`config.mk`:
```
export PLATFORM = asap7
export DESIGN_NAME = uart_tx_port
export DESIGN_NICKNAME = d
export VERILOG_FILES = /design/src/rtl/uart_tx_port.sv
export SDC_FILE = /design/constraint.sdc
export NUM_CORES = 1
export LEC_CHECK = 0
export BUFFER_PORTS_ARGS = -buffer_cell BUFx2_ASAP7_75t_R
export CAP_MARGIN = 30
export CORE_UTILIZATION = 59
export CORNER = WC
export DETAILED_ROUTE_END_ITERATION = 8
export PLACE_DENSITY = 0.91
export SETUP_SLACK_MARGIN = 2.0
export SLEW_MARGIN = 20
export SYNTH_ARGS = -nofsm -noshare
export SYNTH_HDL_FRONTEND = slang
export SYNTH_SLANG_ARGS = --single-unit
```
`constraint.sdc`:
```
# times in ps, capacitances in fF
create_clock -name clk -period 660 [get_ports clk]
set_input_delay 33 -clock clk [delete_from_list [all_inputs] [get_ports clk]]
set_output_delay 33 -clock clk [all_outputs]
set_load 2 [all_outputs]
```
`src/rtl/uart_tx_port.sv`:
```
// Memory-mapped 8N1 serial transmitter with a small byte FIFO.
// The data/status register pair mirrors the keypad input port.
module uart_tx_port #(
   parameter logic [15:0] BASE_ADDR  = 16'hd004,
   parameter int          CLK_DIV    = 5208,
   parameter int          FIFO_DEPTH = 4
) (
   input  logic        clk,
   input  logic        rst_n,
   input  logic [15:0] address,
   input  logic [15:0] data_out,
   input  logic        memwt,
   output logic [15:0] rd_data,
   output logic        hit,
   output logic        tx,
   output logic        busy
);

   localparam int              PW          = $clog2(FIFO_DEPTH);
   localparam int              CW          = $clog2(CLK_DIV);
   localparam logic [15:0]     STAT_ADDR   = BASE_ADDR + 16'd1;
   localparam logic [CW-1:0]   BAUD_RELOAD = CW'(CLK_DIV - 1);
   localparam logic [PW:0]     FULL_COUNT  = (PW + 1)'(FIFO_DEPTH);

   localparam logic [1:0] IDLE  = 2'd0;
   localparam logic [1:0] START = 2'd1;
   localparam logic [1:0] DATA  = 2'd2;
   localparam logic [1:0] STOP  = 2'd3;

   logic [7:0]    mem_r [FIFO_DEPTH];
   logic [PW-1:0] wr_ptr_r;
   logic [PW-1:0] rd_ptr_r;
   logic [PW:0]   count_r;
   logic          overflow_r;
   logic [1:0]    state_r;
   logic [CW-1:0] baud_r;
   logic [2:0]    bit_idx_r;
   logic [7:0]    shift_r;
   logic          tx_r;
   logic          busy_r;

   logic          full_s;
   logic          empty_s;
   logic          data_wr_s;
   logic          stat_wr_s;
   logic          baud_zero_s;
   logic          pop_s;
   logic          push_s;
   logic [7:0]    head_s;
   logic          unused_data_s;

   assign full_s        = (count_r == FULL_COUNT);
   assign empty_s       = (count_r == '0);
   assign data_wr_s     = memwt && (address == BASE_ADDR);
   assign stat_wr_s     = memwt && (address == STAT_ADDR);
   assign baud_zero_s   = (baud_r == '0);
   assign head_s        = mem_r[rd_ptr_r];
   assign hit           = (address == BASE_ADDR) || (address == STAT_ADDR);
   assign tx            = tx_r;
   assign busy          = busy_r;
   assign unused_data_s = ^data_out[15:8];

   // A full FIFO still accepts a push when the serialiser pops on the same edge.
   always_comb begin
      pop_s = 1'b0;
      case (state_r)
         IDLE:    pop_s = !empty_s;
         STOP:    pop_s = baud_zero_s && !empty_s;
         default: pop_s = 1'b0;
      endcase
      push_s = data_wr_s && (!full_s || pop_s);
   end

   // CPU read multiplexer
   always_comb begin
      if (address == STAT_ADDR) begin
         rd_data = {12'h000, overflow_r, busy_r, empty_s, full_s};
      end else if (address == BASE_ADDR) begin
         rd_data = {8'h00, head_s};
      end else begin
         rd_data = 16'h0000;
      end
   end

   // FIFO storage
   always_ff @(posedge clk) begin
      if (push_s) begin
         mem_r[wr_ptr_r] <= data_out[7:0];
      end
   end

   // FIFO pointers, occupancy and sticky overflow
   always_ff @(posedge clk or negedge rst_n) begin
      if (!rst_n) begin
         wr_ptr_r   <= '0;
         rd_ptr_r   <= '0;
         count_r    <= '0;
         overflow_r <= 1'b0;
      end else begin
         if (push_s) begin
            wr_ptr_r <= wr_ptr_r + PW'(1);
         end
         if (pop_s) begin
            rd_ptr_r <= rd_ptr_r + PW'(1);
         end
         if (push_s && !pop_s) begin
            count_r <= count_r + (PW + 1)'(1);
         end else if (pop_s && !push_s) begin
            count_r <= count_r - (PW + 1)'(1);
         end
         if (stat_wr_s) begin
            overflow_r <= 1'b0;
         end else if (data_wr_s && full_s && !pop_s) begin
            overflow_r <= 1'b1;
         end
      end
   end

   // Frame serialiser; tx/busy are registered to the state being entered
   always_ff @(posedge clk or negedge rst_n) begin
      if (!rst_n) begin
         state_r   <= IDLE;
         baud_r    <= '0;
         bit_idx_r <= 3'd0;
         shift_r   <= 8'h00;
         tx_r      <= 1'b1;
         busy_r    <= 1'b0;
      end else begin
         case (state_r)
            IDLE: begin
               if (pop_s) begin
                  shift_r <= head_s;
                  baud_r  <= BAUD_RELOAD;
                  state_r <= START;
                  tx_r    <= 1'b0;
                  busy_r  <= 1'b1;
               end else begin
                  tx_r   <= 1'b1;
                  busy_r <= 1'b0;
               end
            end
            START: begin
               if (baud_zero_s) begin
                  baud_r    <= BAUD_RELOAD;
                  bit_idx_r <= 3'd0;
                  state_r   <= DATA;
                  tx_r      <= shift_r[0];
               end else begin
                  baud_r <= baud_r - CW'(1);
               end
            end
            DATA: begin
               if (baud_zero_s) begin
                  baud_r <= BAUD_RELOAD;
                  if (bit_idx_r == 3'd7) begin
                     state_r <= STOP;
                     tx_r    <= 1'b1;
                  end else begin
                     shift_r   <= {1'b0, shift_r[7:1]};
                     bit_idx_r <= bit_idx_r + 3'd1;
                     tx_r      <= shift_r[1];
                  end
               end else begin
                  baud_r <= baud_r - CW'(1);
               end
            end
            STOP: begin
               if (baud_zero_s) begin
                  if (pop_s) begin
                     shift_r <= head_s;
                     baud_r  <= BAUD_RELOAD;
                     state_r <= START;
                     tx_r    <= 1'b0;
                  end else begin
                     state_r <= IDLE;
                     busy_r  <= 1'b0;
                  end
               end else begin
                  baud_r <= baud_r - CW'(1);
               end
            end
            default: begin
               state_r <= IDLE;
               tx_r    <= 1'b1;
               busy_r  <= 1'b0;
            end
         endcase
      end
   end

endmodule

```
* After elaboration in Yosys (flattened, before gate mapping)
Memory sizes are Yosys's and may differ from the RTL's. Cells that the tools add are included.
Word-level totals: flip-flop bits (word level) 36, RAM bits 32, output and inout port bits 19, memories 1
Operators by class: add/subtract/negate cells 6, equal/unequal tests 15, multiplexer cells 40, reduce and logical (&&, ||, !) cells 28
Memories:
- mem_r | depth 4, width 8, rd ports 1, clocked after memory_dff 0, write ports 1, line 30 | logic [7:0] mem_r [FIFO_DEPTH];
Operators by type and width (count):
- 8-bit 2-to-1 mux | 6
- 13-bit 2-to-1 mux | 3
- 13-bit case mux with 3 select lines | 1
- 16-bit == test, second input constant | 2
- 8-bit case mux with 3 select lines | 1
- 2-bit inequality test, second input constant | 8
- 3-bit 2-to-1 mux | 5
- 1-bit 2-to-1 mux | 14
- 13-bit logical NOT | 1
- 13-bit by 1-bit subtractor with 13-bit output, second input constant | 1
- 4-bit AND reduction | 3
- 2-bit 2-to-1 mux | 5
- 1-bit logical AND | 8
- 2-bit case mux with 4 select lines | 1
- 2-bit nonzero test | 4
- 3-bit by 1-bit adder with 3-bit output, second input constant | 2
- 3-bit == test, second input constant | 2
- 3-bit case mux with 2 select lines | 1
- 5-bit AND reduction | 1
- 2-bit by 1-bit adder with 2-bit output, second input constant | 2
- 2-bit == test, second input constant | 2
- 1-bit logical NOT | 4
- 1-bit case mux with 2 select lines | 2
- 1-bit case mux with 4 select lines | 1
- 8 further kinds | 9

* Logic depth before layout (Yosys ltp)
Gate-level depths: netlist of run 1.
word-level depth 10, mapped depth 9, depth with buffers taken out 6

* Worst setup path before layout of run 1
No wires, ideal clock.
kind register to register, start register baud_r[9], end memory mem_r[1][5], data arrival time 470.5 ps, path slack 161.2 ps, stages on the path, launching flop included 9, path buffers 2, period minus slack after synthesis 498.8 ps, cell sequence DFFASRHQNx1 > AND4x1 > AND5x2 > NOR2x1 > OR4x1 > BUFx6f > BUFx12f > NAND2x1 > OA21x2
Between the ends: cells in the longest elaborated chain, start to end 7
RTL lines:
- start: declaration | line 36 | logic [CW-1:0] baud_r;
- start signal: assignment | line 149 | baud_r <= baud_r - CW'(1);
- start signal: assignment | line 164 | baud_r <= baud_r - CW'(1);
- start signal: assignment | line 179 | baud_r <= baud_r - CW'(1);
- 13-bit logical NOT | line 56 | assign baud_zero_s = (baud_r == '0);
- 1-bit logical AND | line 68 | STOP: pop_s = baud_zero_s && !empty_s;
- 1-bit case mux with 2 select lines | line 66 | case (state_r)
- 1-bit logical OR | line 71 | push_s = data_wr_s && (!full_s || pop_s);
- 1-bit logical AND | line 71
- 1-bit 2-to-1 mux | line 87 | if (push_s) begin
- 1-bit 2-to-1 mux (not written as such) | line 88 | mem_r[wr_ptr_r] <= data_out[7:0];
- end: declaration | line 30
No other way between the ends.

* Final worst setup path of run 1
start register baud_r[9], end memory mem_r[2][2]
The elaborated chain is that of the path after synthesis.

==> impl_metrics.tcl, run 1 <==
set metrics [dict create \
    status "completed" \
    required_ps 737 \
    crit_fanout 16 \
    synth.distinct_cells 36 \
    post_cts_resize_count 0 \
    fp.dieH_um 11.7 \
    crit_type "flop to flop" \
    use_m2_pct 19.3 \
    slew_headroom_pct 30.5 \
    gp_congestion 0.540 \
    busiest_layer "M2" \
    grt_max_degree 35 \
    rr_worst_depth 6 \
    grt_first_pass_wirelength_um 1610 \
    rsz0062_at_grt "no" \
    arrival_ps 660 \
    crit_slowest_cell "OR4x1" \
    grt_util_m3_pct 18.7 \
    post_synth.cell_area_avg_um2 0.132 \
    vias 3916 \
    start_kind "flop" \
    fin_area_um2 62.7 \
    wl_m4_um 113 \
    timing.rr.end "mem_r[2][2]" \
    ys_ff_latch 68 \
    start_util_pct 61.0 \
    cts-root-buf "BUFx2" \
    die_w_um 11.7 \
    grt_remaining_overflow 0 \
    setup-violations-final 0 \
    avgViaCountPerCell 6.78 \
    p_per_area_nw_per_um2 2540 \
    drive_above_1_share_pct 31.3 \
    worstHoldStart "address[0]" \
    clock_skew_ps 11.1 \
    drc 0 \
    worstMarginPinSlew_ps 222 \
    fin_nets 538 \
    dr.first_iter.drc_count 87 \
    n_antenna_cell 0 \
    fmax_mhz 1710 \
    drv_slew 0 \
    grt_pass1_vias 3722 \
    cts.path.max_buffers 2 \
    hp-class "input pin to flop" \
    portBuffers 37 \
    core_um2 91.3 \
    cap_violations 0 \
    p_leak_uw 0.768 \
    wl_m2_um 343 \
    reg2reg_slack_ps 77 \
    syn_inst 423 \
    wl_m3_um 499 \
    path_buf_inv 0 \
    rows 35 \
    pin_count 54 \
    firstDrtPassIters 4 \
    placed_area_um2 58.9 \
    endpoint_kind "flop" \
    clkTransAtPathRegs_ps 63 \
    yosysSeqAreaShare_pct 41.2 \
    r2r-start "baud_r[9]" \
    cpPeakStageDelay_ps 138 \
    htreeDepth 3 \
    ir_drop_v 0.00105 \
    insertion_delay_ps 100 \
    clock_sinks 68 \
    fin_setup_tns_ps 0 \
    hold_violations 0 \
    cts_made_buffers 9 \
    syn_to_final_growth_pct 12.5 \
    yosysWarnings 1 \
    grt_util_all_layers_pct 8.88 \
    ant_nets 0 \
    use_m4_pct 3.09 \
    die_area_um2 137 \
    cts_tree "built" \
    path_delay_family "simple AND/OR/NAND/NOR gates" \
    hold_depth 4 \
    wl_um 977 \
    dp_hpwl_um 698 \
    post-route-period-util_pct 88.3 \
    wire_per_inst_um 1.69 \
    postCtsSetupBuffers 0 \
    cp_cell_sequence "AND4x1, AND5x2, NOR2x1, OR4x1, NAND2x1, OA21x2" \
    worstHoldEndpoint "overflow_r" \
    syn_area_um2 55.7 \
    fin_crit_ps 583 \
]
-- cell families after synthesis --
family / Yosys count / synth area share (%)
AND/OR/NAND/NOR: 149 / 25.4
AO/OA/AOI/OAI: 117 / 21.5
buffers and inverters: 80 / 9.68
flip-flops: 68 / 41.2
XOR/XNOR: 7 / 2.02
other: 2 / 0.157
-- cell usage after synthesis (all sizes together) --
cell type	number	area [um2]
AND4	6	0.627
AO32	4	0.467
AO221	1	0.146
NAND2	54	4.72
AO21	45	3.94
NAND3	1	0.160
DFFASRHQN	36	13.6
TIEHI	1	0.0437
OA21	36	3.67
AO22	1	0.131
AND2	9	0.787
OAI21	8	0.933
DFFHQN	32	9.33
OR3	10	0.875
TIELO	1	0.0437
INV	44	1.92
NOR3	1	0.160
AOI22	1	0.146
OR2	7	0.612
OA22	1	0.146
NOR2	30	2.62
XNOR2	7	1.12
AND5	4	0.991
OA211	12	1.40
OAI22	2	0.292
BUF	36	3.47
OR4	12	1.28
AOI21	6	0.700
AND3	15	1.31
-- worst min-delay path, cell delays in order --
cell	delay [ps]
BUFx2	34
AND3x1	40
BUFx2	26
AOI21x1	11
-- through the flow --
step                      setup slack, ps  total power (uW)  hold WS [ps]  utilization [%]  cells
after CTS                            82.2               159          1.55             68.5    577
final                                76.9               159          8.95             68.6    578
after detailed placement             96.8              91.5          78.6             64.5    537
after global routing                 60.1               163          4.55             68.6    578
after global placement               99.5              91.4          78.4             64.5    537
after floorplan                       161              88.3         -9.84                -    465
-- what timing repair did --
action | CTS | global route
hold buffers | 24 | 1
endpoints found under the hold margin | 68 | 1
setup endpoints to repair | 0 | 0
-- routing by layer --
layer	up-vias	share of wire, %
M1	1525	-
M2	2122	35
M3	239	51
M4	30	12
M5	0	2.0
M6	0	0
M7	-	0
-- power by group --
part	total (uW)	switching, uW	internal, uW
registers	81.3	0.00895	81.1
logic	8.97	5.01	3.42
clock network	68.7	40.6	28.1
total	159	45.6	113
-- worst max-delay path by stage --
stage	depth (start not counted)	startpoint	slack [ps]	endpoint
2_1_floorplan	8	baud_r[9]	161	mem_r[1][5]
3_3_place_gp	6	baud_r[9]	100	mem_r[1][5]
3_5_place_dp	6	baud_r[9]	97	mem_r[2][6]
4_1_cts	6	baud_r[9]	82	mem_r[1][1]
5_1_grt	6	baud_r[9]	60	mem_r[3][2]
6_report	6	baud_r[9]	77	mem_r[2][2]
-- flip-flops by register name, summed over array words and instances (netlist names), 2 cells and up --
signal,count
baud_r,13
bit_idx_r,3
count_r,3
mem_r,32
rd_ptr_r,2
shift_r,8
state_r,2
wr_ptr_r,2
-- layout by cell type, fill, tap and decap left out, types with 3 or more instances in the layout --
cell type    count
TIELOx1          8
NOR2x1          30
TIEHIx1         36
DFFASRHQNx1     36
OR3x1           10
AND5x2           3
INVx1           44
AND4x1           5
OR4x1            8
NAND2x1         54
OR2x2            7
AND2x2           9
DFFHQNx1        32
OR4x2            4
XNOR2x2          7
AO32x1           4
AOI21x1          6
AND3x1          15
BUFx2           72
OAI21x1          8
AO21x1          45
OA211x2         12
OA21x2          36
-- area by class of cell --
| type | count | area [um2] |
|---|---|---|
| multi-input combinational | 273 | 27.3 |
| inverter | 44 | 1.92 |
| tie | 44 | 1.92 |
| clock buffer | 10 | 1.09 |
| timing repair buffer | 63 | 4.59 |
| fill | 466 | 28.7 |
| clock inverter | 6 | 0.860 |
| sequential | 68 | 23.0 |
| tap | 70 | 2.04 |
Power figures use the tool's default switching activity.
==> inputs of run 2 (changes only) <==
--- a/config.mk
+++ b/config.mk
@@ -5,6 +5,7 @@
 export SDC_FILE = /design/constraint.sdc
 export NUM_CORES = 1
 export LEC_CHECK = 0
+export ABC_AREA = 1
 export BUFFER_PORTS_ARGS = -buffer_cell BUFx2_ASAP7_75t_R
 export CAP_MARGIN = 30
 export CORE_UTILIZATION = 59
==> run 2 against run 1 <==
  * Worst hold slack got worse by 5.0 ps
  * Clock-buffer cell count rose by 3
  * Total power rose by 19%
  * Combinational power rose by 4.3%
  * Non-clock buffer count fell by 8
  * Clock power rose by 44%
  * First-iteration DRC count fell by 13%
  * Wire length rose by 16%
  * Critical endpoint is now shift_r[6]
  * Largest cell class unchanged
==> impl_metrics.tcl, run 2 <==
set metrics [dict create \
    n_antenna_cell 0 \
    yosysSeqAreaShare_pct 37.8 \
    p_leak_uw 0.870 \
    ir_drop_v 0.00185 \
    grt_first_pass_wirelength_um 1880 \
    hp-class "input pin to asynchronous set/reset pin" \
    final_common_cell "AO21x1" \
    grt_util_all_layers_pct 9.58 \
    die_area_um2 147 \
    crit_type "flop to flop" \
    dp_hpwl_um 827 \
    synth_ff_type "DFFASRHQNx1" \
    p_per_area_nw_per_um2 2720 \
    cp_cell_sequence "AND2x2, INVx1, OAI21x1, NAND2x1, BUFx2, AND3x1, AOI21x1" \
    drc 0 \
    post_synth.cell_area_avg_um2 0.129 \
    rr_worst_depth 7 \
    path_delay_family "simple AND/OR/NAND/NOR gates" \
    layout_common_cells "86 x AO21x1, 63 x BUFx2, 58 x INVx1" \
    yosys-top-cells-count "86 x AO21x1, 58 x INVx1, 38 x OR3x1" \
    hold_violations 0 \
    drive_above_1_share_pct 26.1 \
    cts_made_buffers 9 \
    rsz0062_at_grt "no" \
    fin_crit_ps 579 \
    slew_headroom_pct 31.8 \
    fmax_mhz 1730 \
    htreeDepth 3 \
    cpPeakStageDelay_ps 127 \
    top_register "mem_r" \
    crit_slowest_cell "DFFASRHQNx1" \
    cts_tree "built" \
    fp.dieH_um 12.1 \
    synth_most_common_cell "AO21x1" \
    status "completed" \
    post_cts_resize_count 0 \
    start_util_pct 60.2 \
    cap_violations 0 \
    holdWs_ps 3.94 \
    portBuffers 37 \
    gp_congestion 0.575 \
    syn_to_final_growth_pct 14.6 \
    netSwitchingFraction_pct 23.3 \
    p_int_uw 144 \
    ant_nets 0 \
    pin_count 54 \
    clkTransAtPathRegs_ps 61 \
    crit_fanout 13 \
    grt_pass1_vias 4194 \
    timing.rr.end "shift_r[6]" \
    dr.first_iter.drc_count 76 \
    required_ps 753 \
    vias 4315 \
    insertion_delay_ps 99 \
    rows 37 \
    wl_um 1130 \
    worstMarginPinSlew_ps 218 \
    start_kind "flop" \
    fin_setup_tns_ps 0 \
    clock_skew_ps 11.3 \
    power_frac_clock_pct 52.3 \
    power_switching_uw 44.1 \
    syn_inst 472 \
    firstDrtPassIters 4 \
    reg2reg_slack_ps 81 \
    avgViaCountPerCell 6.77 \
    synth.distinct_cells 35 \
    path_buf_inv 2 \
    ys_ff_latch 68 \
    core_um2 101 \
    r2r-start "state_r[1]" \
    die_w_um 12.1 \
    ys_top_cells_by_area "DFFASRHQNx1 22%, DFFHQNx1 15%, AO21x1 12%" \
    top_regs "mem_r: 32 flops, baud_r: 13 flops, shift_r: 8 flops" \
    yosysTopAreaCell "DFFASRHQNx1" \
    grt_remaining_overflow 0 \
    postCtsSetupBuffers 0 \
    largest_reg_flops 32 \
    drv_slew 0 \
    grt_max_degree 35 \
    post-route-period-util_pct 87.7 \
    yosysWarnings 1 \
    syn_area_um2 60.7 \
    fin_nets 593 \
    yosysTopAreaCellShare_pct 22.5 \
    setup-violations-final 0 \
    arrival_ps 672 \
    pwr-share-comb_pct 4.9 \
    endpoint_kind "flop" \
    seqPwrFrac_pct 42.7 \
    wire_per_inst_um 1.78 \
    async_reset_ff_share_pct 52.9 \
    cts.path.max_buffers 2 \
    clock_sinks 68 \
    cts-root-buf "BUFx2" \
]
[run 2: changes by cell type in the layout (fill, tap and decap cells not counted), moves of 14 or more]
| cell | delta |
|---|---|
| OA21x2 | -29 |
| AO21x1 | +41 |
| NAND2x1 | -35 |
| NAND2x2 | +33 |
| INVx1 | +14 |
| OR3x1 | +28 |
[run 2: cell type report]
cell class              instances  area, um2
clock buffers                  13       2.41
clock inverters                 3      0.292
fillers                       480       31.3
inverters                      61       2.74
multi-input cells             319       33.1
flip-flops and latches         68       23.0
well taps                      74       2.16
tie cells                      44       1.92
repair buffers                 55       4.02
[run 2: worst max path at each step]
stage                          start           to  slack (ps)  cells past startpoint
after floorplan            baud_r[0]  mem_r[1][5]         148                     11
after global placement    state_r[1]   count_r[0]         106                      7
after detailed placement  state_r[1]   count_r[0]          96                      7
after CTS                 state_r[1]   shift_r[6]          84                      7
after global routing      state_r[1]   shift_r[6]          61                      7
final                     state_r[1]   shift_r[6]          81                      7
[run 2: kinds of logic after synthesis]
group | after synthesis | share of synthesized area (%)
AO/OA/AOI/OAI | 130 | 21.3
AND/OR/NAND/NOR | 181 | 31.1
other | 2 | 0.144
flip-flops | 68 | 37.8
buffers and inverters | 83 | 7.56
XOR/XNOR | 8 | 2.11
[run 2: worst min-delay path: stages]
cell and delay (ps):
BUFx2 19, BUFx2 23, BUFx2 23, BUFx2 24
BUFx2 33
[run 2: layer usage]
| layer | share of wire (%) | vias to the layer above | routed length (um) | global-route usage [%] |
|---|---|---|---|---|
| M1 | - | 1688 | - | - |
| M2 | 34 | 2323 | 388 | 20.2 |
| M3 | 54 | 258 | 610 | 21.4 |
| M4 | 8.6 | 46 | 98 | 2.31 |
| M5 | 3.3 | 0 | 37 | 2.50 |
| M6 | 0 | 0 | 0 | 0 |
| M7 | 0 | - | 0 | 0 |
[run 2: repair_timing]
item	in CTS	in global routing
hold buffers	14	0
endpoints found under the setup margin	0	0
endpoints found under the hold margin	68	0
[run 2: power groups by stage]
stage	Clock, uW	Sequential, uW	Combinational [uW]
after floorplan	0	84.0	4.89
after global placement	0	84.1	7.97
after detailed placement	0	84.1	8.13
after CTS	99.0	80.9	9.25
after global routing	102	80.9	9.97
final	99.0	80.9	9.36
[run 2: per-stage QoR]
stage / worst slack, ps / utilization (%) / cells / instance area [um2] / power [uW]
floorplan: 148 / - / 514 / 62.5 / 88.9
global placement: 106 / 65.3 / 607 / 65.9 / 92.0
detailed placement: 95.8 / 65.3 / 607 / 65.9 / 92.2
CTS: 84.5 / 69.0 / 637 / 69.6 / 189
global route: 61.2 / 69.0 / 637 / 69.6 / 193
finish: 81.3 / 69.0 / 637 / 69.6 / 189
